==> src/rtl/frontport_wb_bridge.sv <==
// Byte-stream command packets -> single-beat 32-bit Wishbone master, with a byte-stream response.
// Optional auto-increment commands 0x81/0x82 are built in when FP_AUTOINC_EN is defined.
module frontport_wb_bridge #(
  parameter int unsigned TIMEOUT_CYCLES = 255
) (
  input  logic        wb_clk_i,
  input  logic        wb_rst_i,
  input  logic [7:0]  rx_data_i,
  input  logic        rx_valid_i,
  output logic        rx_ready_o,
  output logic [7:0]  tx_data_o,
  output logic        tx_valid_o,
  input  logic        tx_ready_i,
  output logic [31:0] wb_adr_o,
  output logic [31:0] wb_dat_o,
  input  logic [31:0] wb_dat_i,
  output logic        wb_we_o,
  output logic [3:0]  wb_sel_o,
  output logic        wb_stb_o,
  output logic        wb_cyc_o,
  input  logic        wb_ack_i,
  output logic        busy_o
);

  typedef enum logic [2:0] {S_IDLE, S_ADDR, S_DATA, S_BUS, S_RESP} state_t;

  state_t      state, state_nxt;
  logic [1:0]  byte_cnt;
  logic [23:0] fld_sh;
  logic [31:0] adr_r, dat_r;
  logic        we_r;
  logic [15:0] to_cnt;
  logic [39:0] tx_sh;
  logic [2:0]  tx_left;
  logic        rx_fire, tx_fire, fld_last, timed_out;
  logic        cmd_rd, cmd_wr, cmd_inc;
`ifdef FP_AUTOINC_EN
  logic [31:0] last_adr;
`endif

  assign rx_fire   = rx_valid_i & rx_ready_o;
  assign tx_fire   = tx_valid_o & tx_ready_i;
  assign fld_last  = (byte_cnt == 2'd3);
  assign timed_out = (to_cnt == 16'(TIMEOUT_CYCLES - 1));

  assign wb_adr_o  = adr_r;
  assign wb_dat_o  = dat_r;
  assign wb_we_o   = we_r;
  assign wb_sel_o  = 4'b1111;
  assign tx_data_o = tx_sh[7:0];

  always_comb begin
    cmd_rd  = 1'b0;
    cmd_wr  = 1'b0;
    cmd_inc = 1'b0;
    case (rx_data_i)
      8'h01: cmd_rd = 1'b1;
      8'h02: cmd_wr = 1'b1;
`ifdef FP_AUTOINC_EN
      8'h81: begin cmd_rd = 1'b1; cmd_inc = 1'b1; end
      8'h82: begin cmd_wr = 1'b1; cmd_inc = 1'b1; end
`endif
      default: ;
    endcase
  end

  always_ff @(posedge wb_clk_i or posedge wb_rst_i) begin
    if (wb_rst_i) state <= S_IDLE;
    else          state <= state_nxt;
  end

  always_comb begin
    state_nxt = state;
    case (state)
      S_IDLE: if (rx_fire) begin
        if (cmd_inc)              state_nxt = cmd_wr ? S_DATA : S_BUS;
        else if (cmd_rd | cmd_wr) state_nxt = S_ADDR;
        else                      state_nxt = S_RESP;
      end
      S_ADDR: if (rx_fire && fld_last) state_nxt = we_r ? S_DATA : S_BUS;
      S_DATA: if (rx_fire && fld_last) state_nxt = S_BUS;
      S_BUS:  if (wb_ack_i || timed_out) state_nxt = S_RESP;
      S_RESP: if (tx_fire && tx_left == 3'd1) state_nxt = S_IDLE;
      default: state_nxt = S_IDLE;
    endcase
  end

  // Bus and handshake strobes decode straight from the state register, so reset drops them at once.
  always_comb begin
    rx_ready_o = (state == S_IDLE) || (state == S_ADDR) || (state == S_DATA);
    wb_cyc_o   = (state == S_BUS);
    wb_stb_o   = (state == S_BUS);
    tx_valid_o = (state == S_RESP);
    busy_o     = (state != S_IDLE);
  end

  always_ff @(posedge wb_clk_i or posedge wb_rst_i) begin
    if (wb_rst_i) begin
      byte_cnt <= '0;
      fld_sh   <= '0;
      adr_r    <= '0;
      dat_r    <= '0;
      we_r     <= 1'b0;
      to_cnt   <= '0;
      tx_sh    <= '0;
      tx_left  <= '0;
`ifdef FP_AUTOINC_EN
      last_adr <= '0;
`endif
    end else begin
      if (rx_fire) fld_sh <= {rx_data_i, fld_sh[23:8]};
      if (rx_fire && (state == S_ADDR || state == S_DATA)) byte_cnt <= byte_cnt + 2'd1;
      to_cnt <= (state == S_BUS) ? to_cnt + 16'd1 : 16'd0;

      case (state)
        S_IDLE: if (rx_fire) begin
          if (cmd_rd | cmd_wr) we_r <= cmd_wr;
          else begin
            tx_sh   <= 40'hFF;
            tx_left <= 3'd1;
          end
`ifdef FP_AUTOINC_EN
          if (cmd_inc) adr_r <= last_adr + 32'd4;
`endif
        end
        S_ADDR: if (rx_fire && fld_last) adr_r <= {rx_data_i, fld_sh[23:2], 2'b00};
        S_DATA: if (rx_fire && fld_last) dat_r <= {rx_data_i, fld_sh};
        S_BUS: begin
          // Ack wins over a timeout that lands on the same cycle.
          if (wb_ack_i) begin
            tx_sh   <= we_r ? 40'h0 : {wb_dat_i, 8'h00};
            tx_left <= we_r ? 3'd1 : 3'd5;
`ifdef FP_AUTOINC_EN
            last_adr <= adr_r;
`endif
          end else if (timed_out) begin
            tx_sh   <= 40'hEE;
            tx_left <= 3'd1;
          end
        end
        S_RESP: if (tx_fire) begin
          tx_sh   <= {8'h00, tx_sh[39:8]};
          tx_left <= tx_left - 3'd1;
        end
        default: ;
      endcase
    end
  end

endmodule

==> config.mk <==
export PLATFORM = asap7
export DESIGN_NAME = frontport_wb_bridge
export DESIGN_NICKNAME = d
export VERILOG_FILES = /design/src/rtl/frontport_wb_bridge.sv
export SDC_FILE = /design/constraint.sdc
export NUM_CORES = 1
export LEC_CHECK = 0
export ABC_AREA = 1
export BUFFER_PORTS_ARGS = -buffer_cell BUFx2_ASAP7_75t_R
export CAP_MARGIN = 20
export CORE_MARGIN = 1
export CORE_UTILIZATION = 51
export CORNER = WC
export CTS_BUF_LIST = BUFx8_ASAP7_75t_R
export DETAILED_ROUTE_END_ITERATION = 12
export HOLD_SLACK_MARGIN = 12.0
export PLACE_DENSITY = 0.74
export SLEW_MARGIN = 20
export SYNTH_ARGS = -nofsm -noshare
export SYNTH_HDL_FRONTEND = slang
export SYNTH_SLANG_ARGS = --single-unit
export TNS_END_PERCENT = 50
==> constraint.sdc <==
# times in ps, capacitances in fF
create_clock -name wb_clk_i -period 1095 [get_ports wb_clk_i]
set_input_delay 54.75 -clock wb_clk_i [delete_from_list [all_inputs] [get_ports wb_clk_i]]
set_output_delay 54.75 -clock wb_clk_i [all_outputs]
set_load 0.5 [all_outputs]
After elaboration in Yosys (flattened, before gate mapping)
Cells that the tools add are included.

word-level totals
  bits in registers = 151
  latch bits = 0
  RAM bits = 0
  ROM bits = 0
  input bits = 45
  word-level logic and storage cells = 72
  memories kept = 0

cells by class
  add/sub/neg operators = 3
  multipliers = 0
  div/mod/pow operators = 0
  $lt $le $gt $ge = 0
  equal/unequal tests = 17
  shifts and indexed selects = 0
  mux-type cells = 25
  bitwise logic cells = 3
  reductions and logical operators = 15

operators with widths
  cell                   count
  $mux 40                6
  $pmux 40 s3            1
  $mux 3                 12
  $add 16x1->16 const B  1
  $eq 16x8->1 const B    1
  $mux 16                1
  $pmux 3 s5             1
  $reduce_and 5->1       2
  $pmux 3 s3             1
  $eq 8x1->1 const B     1
  $eq 8x2->1 const B     1
  $ne 2x2->1 const B     4
  $eq 3x1->1 const B     2
  $eq 3x2->1 const B     2
  $ne 2x1->1 const B     3
  $reduce_bool 3->1      2
  $logic_or 1x1->1       4
  $reduce_and 2->1       2
  $eq 3x3->1 const B     1
  $logic_and 1x1->1      3
  $logic_not 3->1        1
  $mux 1                 3
  $ne 3x1->1 const B     1
  $reduce_and 3->1       1
  other kinds (5)        6

Depth between registers and ports, before layout
Gate-level depths: netlist of the first run.

  depth in word-level cells = 7
  gate-level depth with buffers = 11
  gate-level depth less buffers = 8

Least setup slack after synthesis of the first run
Ideal clock, no wire load.

  path kind = reg-to-reg
  start = register state[1]
  end = register tx_sh[10]
  arrival time = 400.5 ps
  path slack = 658.3 ps
  stages on the path, launching flop included = 10
  clock period less this slack = 436.7 ps
  cells stage by stage = DFFASRHQNx1 -> NAND2x2 -> NOR2x2 -> INVx4 -> OAI21x1 -> AOI21x1 -> BUFx6f -> BUFx4f -> NAND3x1 -> NAND2x1

on the way
  word-level cells in the longest chain between the ends = 6

ends and longest elaborated chain
  item                                           RTL line  text
  start, declared                                27        state_t state, state_nxt;
  start signal, assigned                         69        else state <= state_nxt;
  $eq 3x1->1 or $logic_not 3->1 (tied branches)  90, 115
  $logic_or 1x1->1 (2 in a row)                  90        rx_ready_o = (state == S_IDLE) || (state == S_ADDR) || (state == S_DATA);
  $and 1x1->1                                    41        assign rx_fire = rx_valid_i & rx_ready_o;
  $ne 2x2->1 (no source line)                    -
  $reduce_and 5->1 (no source line)              -
  end signal, assigned                           131       tx_sh <= we_r ? 40'h0 : {wb_dat_i, 8'h00};
  end signal, assigned                           142       tx_sh <= {8'h00, tx_sh[39:8]};
  end, declared                                  33        logic [39:0] tx_sh;

Several ways; a longest one is shown, not always the timed one.
A chain may end at the register's enable or synchronous reset.

Worst setup path in the final report of the first run
  start = register state[0]
  end = register tx_sh[23]

The elaborated chain is that of the path after synthesis.

==> results.sh, run 1 <==
export IMPL_synth_avg_cell_area_um2=0.1406
export IMPL_dp_hpwl_um=1479
export IMPL_yosysTopAreaCell="DFFASRHQNx1"
export IMPL_fin_nets=1158
export IMPL_maxCapViolations=0
export IMPL_cp_data_arrival_time_ps=747
export IMPL_end_kind="register"
export IMPL_fmax_mhz=1456
export IMPL_status="completed"
export IMPL_timing_hold_ws_ps=16.45
export IMPL_critPathLaunchType="register"
export IMPL_first_pass_iters=4
export IMPL_core_area_um2=230.2
export IMPL_grt_overflow=0
export IMPL_seq_power_share=0.364
export IMPL_synthFlopType="DFFASRHQNx1"
export IMPL_grt_use_total=0.08733
export IMPL_areaGrowthSynthToFinish_pct=19.35
export IMPL_slew_viol_final=0
export IMPL_synthCells=848
export IMPL_fin_crit_ps=686.9
export IMPL_p_int_mw=0.2162
export IMPL_rsz0062_at_grt="false"
export IMPL_drtIter0Drc=193
export IMPL_hold_path_end="tx_sh[35]"
export IMPL_power_frac_clock=0.283
export IMPL_ant_nets=0
export IMPL_pwr_share_comb=0.353
export IMPL_stdcell_area_um2=142.3
export IMPL_tightest_slew_ps=237.2
export IMPL_vias=7738
export IMPL_synth_async_sr_flop_share=1.000
export IMPL_required_ps=1155
export IMPL_cts_resized_gates=0
export IMPL_hold_depth=4
export IMPL_ys_top_cells_by_count="INVx1 (156), DFFASRHQNx1 (151), NOR2x1 (102)"
export IMPL_power_density_nw_per_um2=2673
export IMPL_finalCoreUtilization=0.6180
export IMPL_h_tree_depth=4
export IMPL_diodes=0
export IMPL_hp_class="in2reg"
export IMPL_rr_worst_depth=10
export IMPL_drive_above_1_share=0.1954
export IMPL_fin_worst_skew_ps=7.019
export IMPL_hold_viol=0
export IMPL_grt_pass1_vias=7216
export IMPL_min_period_over_period=0.6273
export IMPL_die_h_um=17.29
export IMPL_sw_frac_of_total=0.4279
export IMPL_rr_endpoint="tx_sh[23]"
export IMPL_clk_latency_ps=92
export IMPL_core_rowCount=56
export IMPL_grt_max_degree=62
export IMPL_setup_tns_ps=0
export IMPL_reg2reg_from="state[0]"
export IMPL_cts_sinks=151
export IMPL_clockBufferDepth=2
export IMPL_synth_seq_area_share=0.4801
export IMPL_leakagePower_nw=1398
export IMPL_initial_core_util=0.5178
export IMPL_viasPerCell=6.250
export IMPL_hp_start="wb_dat_i[27]"
export IMPL_layout_cells_non_filler=1238
export IMPL_syn_cell_area_um2=119.2
export IMPL_ys_seq_elements=151
export IMPL_placed_area_um2=133.1
export IMPL_cts_buffers=17
export IMPL_routabilityCongestion=0.5342
export IMPL_ff2ff_setup_slack_ps=408
export IMPL_grt_pass1_wl_um=3433
export IMPL_fin_ws_ps=408.1
export IMPL_wire_per_inst_um=1.679
export IMPL_die_area_um2=298.9
export IMPL_dp_slack_ps=433.6
export IMPL_cp_max_fo=28
export IMPL_dp_cells=1184
export IMPL_tritoncts="built"
export IMPL_portBuffers=120
export IMPL_critical_path_class="reg2reg"
export IMPL_yosysWarnings=1
export IMPL_dieWidth_um=17.29
export IMPL_root_buffer="BUFx8"
export IMPL_yosys_cell_types_count=32
export IMPL_drc_errors=0
export IMPL_ys_top_cells_by_area="DFFASRHQNx1 (48%), NOR2x1 (7.5%), AO21x1 (6.9%)"
export IMPL_io_pins=127
export IMPL_netSwitchingPower_mw=0.1628
export IMPL_clk_pin_slew_ps=29
export IMPL_post_synth_top_count_cell="INVx1"
export IMPL_peakVddDrop_mv=1.280
export IMPL_routed_wl_um=2078
export IMPL_max_slew_margin_rel=0.2589
export IMPL_synth_top_area_frac=0.4801
export IMPL_setup_viol=0
export IMPL_p_total_mw=0.3804
-- registers in the layout, indices dropped and copies added, names as in the netlist, 2 cells and up --
name and flops:
byte_cnt 2, to_cnt 16, fld_sh 24, state 3, tx_sh 40, wb_dat_o 32
wb_adr_o 30, tx_left 3
-- repair_timing --
item                                   in CTS  in global routing
hold buffers                               16                  2
setup buffers                               0                  0
setup endpoints to repair                   0                  0
endpoints found under the hold margin      16                 16
-- routing by layer --
layer,wire (µm),vias to the layer above,GRT usage
M1,-,2995,-
M3,1062,394,0.1792
M6,0,0,0
M5,69,0,0.02318
M2,773,4261,0.2012
M7,0,-,0
M4,173,88,0.02474
-- worst max-delay path, cell delays in order (launching register included) --
cell and delay, ps:
DFFASRHQNx1 138, NAND2x2 61, NOR2x2 60, INVx4 90
OAI21x1 36, AOI21x1 43, BUFx3 74, BUFx12f 51
BUFx10 45, NAND3x1 20, NAND2x1 26
-- power by group through the flow --
stage | Clock [mW] | Combinational (mW) | Sequential, mW
CTS | 0.109 | 0.132 | 0.138
global route | 0.113 | 0.142 | 0.140
global placement | 0 | 0.129 | 0.141
floorplan | 0 | 0.119 | 0.137
detailed placement | 0 | 0.130 | 0.141
finish | 0.108 | 0.134 | 0.138
-- worst max-delay path by stage --
| stage | from | to | cells after the start | slack, ps |
|---|---|---|---|---|
| 6_report | state[0] | tx_sh[23] | 10 | 408 |
| 5_1_grt | state[0] | tx_sh[26] | 10 | 382 |
| 4_1_cts | state[0] | tx_sh[3] | 8 | 426 |
| 3_5_place_dp | state[0] | tx_sh[26] | 8 | 434 |
| 3_3_place_gp | state[0] | tx_sh[25] | 8 | 442 |
| 2_1_floorplan | wb_rst_i | byte_cnt[0] | 1 | 318 |
-- placed cells by master (no fill, tap or decap), types with 24 or more instances in the layout --
cell,netlist,routed
OAI21x1,70,70
OAI22x1,24,24
NAND3x1,38,38
NOR2x1,102,102
BUFx2,31,140
AO21x1,94,94
DFFASRHQNx1,151,151
NAND2x1,90,90
TIEHIx1,1,155
INVx1,156,155
-- cell type report --
type | count | area [µm²]
Multi-Input combinational cell | 475 | 49.03
Fill cell | 1191 | 87.96
Timing Repair Buffer | 150 | 11.84
Inverter | 161 | 7.246
Clock buffer | 17 | 2.974
Tie cell | 157 | 6.867
Clock inverter | 15 | 3.820
Sequential cell | 151 | 57.24
Tap cell | 112 | 3.266
-- logic make-up after synthesis --
logic type,synth area share
AO/OA/AOI/OAI,0.1837
AND/OR/NAND/NOR,0.2236
buffers and inverters,0.1079
XOR/XNOR,0.004036
flip-flops,0.4801
other,0.0007338
No activity file was read; power rests on OpenSTA's default activity.
==> run 2, diff against run 1 <==
- clock period: 1095 -> 720 ps (I/O delays scaled with it)
==> run 2 against run 1 <==
Net effect:
- die area stayed put
- cell count is 3.6% higher
- largest power group unchanged
- critical path depth is 2 lower
- routed wire length is 2.3% higher
- register-to-register slack worse by 310 ps
- non-clock buffer count is 45 higher
- largest cell class unchanged
- clock power is 49% higher
- fmax is 11% higher
==> results.sh, run 2 (same netlist as run 1, synthesis figures left out) <==
export IMPL_dieWidth_um=17.29
export IMPL_dp_hpwl_um=1497
export IMPL_max_slew_margin_rel=0.2341
export IMPL_maxCapViolations=0
export IMPL_max_stage_delay_ps=137
export IMPL_critPathLaunchType="register"
export IMPL_leakagePower_nw=1441
export IMPL_viasPerCell=6.127
export IMPL_nFillCells=1223
export IMPL_setup_tns_ps=0
export IMPL_path_cells="NAND2x2, NOR2x2, INVx4, OAI21x1, AOI21x1, BUFx3, NAND3x1, NAND2x1"
export IMPL_final_cell_mix="BUFx2 (186), INVx1 (155), TIEHIx1 (155)"
export IMPL_p_total_mw=0.5747
export IMPL_dp_cells=1190
export IMPL_clk_pin_slew_ps=29
export IMPL_finalCoreUtilization=0.6273
export IMPL_crit_end="tx_sh[16]"
export IMPL_slew_viol_final=0
export IMPL_diodes=0
export IMPL_peakVddDrop_mv=1.819
export IMPL_final_common_cell="BUFx2"
export IMPL_min_period_over_period=0.8607
export IMPL_regArea_um2=57.24
export IMPL_tightest_slew_ps=245.1
export IMPL_core_area_um2=230.2
export IMPL_fin_worst_skew_ps=7.151
export IMPL_setup_viol=0
export IMPL_critPathSlowestCell="DFFASRHQNx1"
export IMPL_wire_per_inst_um=1.656
export IMPL_grt_pass1_vias=7351
export IMPL_busiest_layer="M2"
export IMPL_cp_data_arrival_time_ps=680
export IMPL_rr_endpoint="tx_sh[16]"
export IMPL_vias=7861
export IMPL_cts_sinks=151
export IMPL_hold_viol=0
export IMPL_routabilityCongestion=0.5434
export IMPL_grt_pass1_wl_um=3527
export IMPL_die_h_um=17.29
export IMPL_grt_overflow=0
export IMPL_regMostFlops="tx_sh"
export IMPL_io_pins=127
export IMPL_rr_worst_depth=8
export IMPL_root_buffer="BUFx8"
export IMPL_drc_errors=0
export IMPL_fmax_mhz=1614
export IMPL_route_m4_wl_um=172
export IMPL_initial_core_util=0.5178
export IMPL_largest_register_ffs=40
export IMPL_end_kind="register"
export IMPL_wl_m3_um=1087
export IMPL_fin_nets=1203
export IMPL_critical_path_class="reg2reg"
export IMPL_ff2ff_setup_slack_ps=100
export IMPL_grt_use_total=0.08943
export IMPL_drtIter0Drc=250
export IMPL_clockBufferDepth=2
export IMPL_use_m3=0.1827
export IMPL_cts_buffers=17
export IMPL_cp_max_fo=35
export IMPL_ant_nets=0
export IMPL_multi_input_area_um2=49.03
export IMPL_wl_m2_um=791
export IMPL_routed_wl_um=2125
export IMPL_areaGrowthSynthToFinish_pct=21.16
export IMPL_die_area_um2=298.9
export IMPL_tritoncts="built"
export IMPL_grt_max_degree=89
export IMPL_layout_cells_non_filler=1283
export IMPL_grtUsagem4=0.02422
export IMPL_fin_crit_ps=619.7
export IMPL_timing_hold_ws_ps=20.97
export IMPL_first_pass_iters=4
export IMPL_portBuffers=120
export IMPL_core_rowCount=56
export IMPL_hp_class="in2reg"
export IMPL_reg2reg_from="state[0]"
export IMPL_startpoint="state[0]"
export IMPL_power_density_nw_per_um2=3979
export IMPL_h_tree_depth=4
export IMPL_rsz0062_at_grt="false"
export IMPL_status="completed"
export IMPL_required_ps=781
export IMPL_grtUsagem2=0.2058
export IMPL_clk_latency_ps=93
export IMPL_drive_above_1_share=0.2263
## run 2: cell types whose count changed in the layout (fill, tap and decap cells not counted), sizes merged
| cell | delta |
|---|---|
| BUF | +46 |
| CKINVDC | -5 |
| INV | +4 |
## run 2: area by class of cell
type / count / area share
sequential: 151 / 0.3963
tap: 112 / 0.02261
multi-input combinational: 475 / 0.3395
inverter: 161 / 0.05037
tie: 157 / 0.04754
clock inverter: 14 / 0.01837
clock buffer: 18 / 0.02180
timing repair buffer: 195 / 0.1036
## run 2: through the flow
stage / setup WS [ps] / cell area [µm²]
finish: 100.3 / 144.4
global route: 76.97 / 144.4
CTS: 101.2 / 143.7
detailed placement: 103.9 / 133.7
global placement: 115.5 / 133.7
floorplan: 283.3 / 126.0
## run 2: worst min-delay path by stage
stage / start / end / cells after the start
4_1_cts: rx_valid_i / fld_sh[12] / 3
3_5_place_dp: wb_dat_i[26] / tx_sh[34] / 3
5_1_grt: rx_valid_i / fld_sh[12] / 3
6_report: rx_valid_i / fld_sh[12] / 3
2_1_floorplan: wb_dat_i[24] / tx_sh[32] / 2
3_3_place_gp: wb_dat_i[30] / tx_sh[38] / 3
## run 2: power by group
group / switching, mW / leakage [nW] / internal (mW) / total, mW
combinational: 0.127 / 1060 / 0.0747 / 0.203
clock: 0.0838 / 87.5 / 0.0775 / 0.161
sequential: 0.0316 / 292 / 0.178 / 0.210
## run 2: worst max-delay path, delay by kind of cell, from the launching register on
family                 cells  cell delay, ps
AOI/OAI and AO/OA          2              66
buffers and inverters      2             190
DFF                        1             137
and+or+nand+nor            4             180
## run 2: layer usage
metal / up-vias / share of wire
M1: 3085 / -
M2: 4263 / 0.37
M3: 414 / 0.51
M4: 97 / 0.081
M5: 2 / 0.034
M6: 0 / 0
M7: - / 0
## run 2: what timing repair did
item | CTS | global route
endpoints found under the hold margin | 129 | 20
gates resized for setup | 0 | 0
setup buffers | 0 | 0
hold buffers | 57 | 2
==> run 3, diff against run 2 <==
- BUFFER_PORTS_ARGS: -buffer_cell BUFx2_ASAP7_75t_R -> unset
- DONT_BUFFER_PORTS: unset -> 1
- PLACE_DENSITY: 0.74 -> 0.69
==> run 3 against run 2 <==
Net effect:
- clock power hardly changed
- global-route usage is 0.13 points higher
- flip-flop and latch count stayed put
- routed wire length is 2.5% higher
- setup slack better by 55 ps
- sequential share of layout area is 1.7 points higher
- clock-buffer cell count is 1 lower
- non-clock buffer count is 81 lower
- fmax is 9.8% higher
- largest power group unchanged
==> results.sh, run 3 (same netlist as run 1, synthesis figures left out) <==
export IMPL_cp_data_arrival_time_ps=625
export IMPL_critPathLaunchType="register"
export IMPL_final_cell_mix="INVx1 (155), TIEHIx1 (155), DFFASRHQNx1 (151)"
export IMPL_fmax_mhz=1771
export IMPL_grt_overflow=0
export IMPL_max_slew_margin_rel=0.2022
export IMPL_grt_pass1_vias=6934
export IMPL_fin_nets=1122
export IMPL_fin_crit_ps=564.6
export IMPL_fin_worst_skew_ps=7.427
export IMPL_hp_class="in2reg"
export IMPL_portBuffers=0
export IMPL_io_pins=127
export IMPL_areaGrowthSynthToFinish_pct=16.23
export IMPL_rr_endpoint="tx_sh[10]"
export IMPL_drc_errors=0
export IMPL_power_density_nw_per_um2=4069
export IMPL_drive_above_1_share=0.1688
export IMPL_status="completed"
export IMPL_setup_viol=0
export IMPL_maxCapViolations=0
export IMPL_clockBufferDepth=2
export IMPL_end_kind="register"
export IMPL_fin_ws_ps=155.4
export IMPL_wire_per_inst_um=1.813
export IMPL_power_frac_clock=0.282
export IMPL_grt_use_total=0.09071
export IMPL_tightest_slew_ps=255.3
export IMPL_leakagePower_nw=1291
export IMPL_routabilityCongestion=0.5395
export IMPL_ant_nets=0
export IMPL_clk_pin_slew_ps=25
export IMPL_ff2ff_setup_slack_ps=155
export IMPL_grt_pass1_wl_um=3529
export IMPL_max_stage_delay_ps=137
export IMPL_rsz0062_at_grt="false"
export IMPL_dp_hpwl_um=1443
export IMPL_dieWidth_um=17.29
export IMPL_reg2reg_from="state[0]"
export IMPL_die_h_um=17.29
export IMPL_path_cells="NAND2x2, NOR2x2, INVx4, OAI21x1, AOI21x1, BUFx2, NAND3x1, NAND2x1"
export IMPL_seq_power_share=0.373
export IMPL_tritoncts="built"
export IMPL_dp_slack_ps=153.8
export IMPL_slew_viol_final=0
export IMPL_p_int_mw=0.3208
export IMPL_cts_sinks=151
export IMPL_critical_path_class="reg2reg"
export IMPL_core_area_um2=230.2
export IMPL_cp_max_fo=21
export IMPL_hold_viol=0
export IMPL_largest_register_ffs=40
export IMPL_hold_path_end="tx_sh[14]"
export IMPL_setup_tns_ps=0
export IMPL_first_pass_iters=4
export IMPL_routed_wl_um=2179
export IMPL_die_area_um2=298.9
export IMPL_initial_core_util=0.5178
export IMPL_vias=7644
export IMPL_clk_latency_ps=92
export IMPL_pwr_share_comb=0.345
export IMPL_sw_frac_of_total=0.4288
export IMPL_required_ps=780
export IMPL_hold_depth=5
export IMPL_critPathSlowestCell="DFFASRHQNx1"
export IMPL_root_buffer="BUFx8"
export IMPL_rr_worst_depth=8
export IMPL_regMostFlops="tx_sh"
export IMPL_core_rowCount=56
export IMPL_cts_buffers=17
export IMPL_min_period_over_period=0.7842
export IMPL_netSwitchingPower_mw=0.2418
export IMPL_diodes=0
export IMPL_drtIter0Drc=192
export IMPL_grt_max_degree=84
export IMPL_viasPerCell=6.359
export IMPL_h_tree_depth=4
export IMPL_hp_start="wb_dat_i[6]"
export IMPL_peakVddDrop_mv=1.970
run 3: changes by cell type in the layout (fill, tap and decap cells not counted), sizes merged:
cell	delta
CKINVDC	+2
BUF	-82
INV	-1
run 3: worst max path at each step:
stage                   from        end  slack [ps]  depth (start not counted)
floorplan           state[1]  tx_sh[10]         283                          9
global placement    state[0]   state[0]         127                          9
detailed placement  state[0]  tx_sh[23]         154                          8
CTS                 state[0]   tx_sh[1]         152                          8
global route        state[0]   tx_sh[8]         133                          8
finish              state[0]  tx_sh[10]         155                          8
run 3: area by class of cell:
class,instances,area (µm²)
fillers,1215,91.68
inverters,161,7.275
well taps,112,3.266
clock buffers,17,2.974
multi-input cells,475,49.03
clock inverters,15,2.989
repair buffers,114,8.923
tie cells,157,6.867
flip-flops and latches,151,57.24
run 3: routing by layer:
| metal | vias up | GRT usage | routed length [µm] |
|---|---|---|---|
| M1 | 2923 | - | - |
| M2 | 4221 | 0.2117 | 803 |
| M3 | 418 | 0.1825 | 1106 |
| M4 | 82 | 0.02370 | 184 |
| M5 | 0 | 0.02789 | 85 |
| M6 | 0 | 0 | 0 |
| M7 | - | 0 | 0 |
run 3: metrics by stage:
step | utilization | cells | hold WS [ps] | area (µm²) | power (mW)
6_report | 0.6018 | 1202 | 17.51 | 138.6 | 0.5638
5_1_grt | 0.6018 | 1202 | 14.24 | 138.6 | 0.5867
4_1_cts | 0.6012 | 1200 | 12.69 | 138.4 | 0.5668
3_5_place_dp | 0.5438 | 1070 | 46.48 | 125.2 | 0.3973
3_3_place_gp | 0.5420 | 1068 | 46.09 | 124.8 | 0.3906
2_1_floorplan | - | 1003 | 44.99 | 126.0 | 0.3890
run 3: timing repair:
item	in CTS	in global routing
setup endpoints to repair	0	0
endpoints found under the hold margin	156	10
hold buffers	98	2
setup buffers	0	0
run 3: power groups by stage:
stage	Clock [mW]	Sequential, mW	Combinational (mW)
2_1_floorplan	0	0.208	0.181
3_3_place_gp	0	0.214	0.177
3_5_place_dp	0	0.214	0.183
4_1_cts	0.161	0.211	0.196
5_1_grt	0.168	0.213	0.206
6_report	0.159	0.210	0.195
run 3: critical path, delay by kind of cell, from the launching register on:
family | cells | cell delay (ps)
simple gates | 4 | 178
buf+inv | 2 | 151
flops | 1 | 137
compound gates | 2 | 60
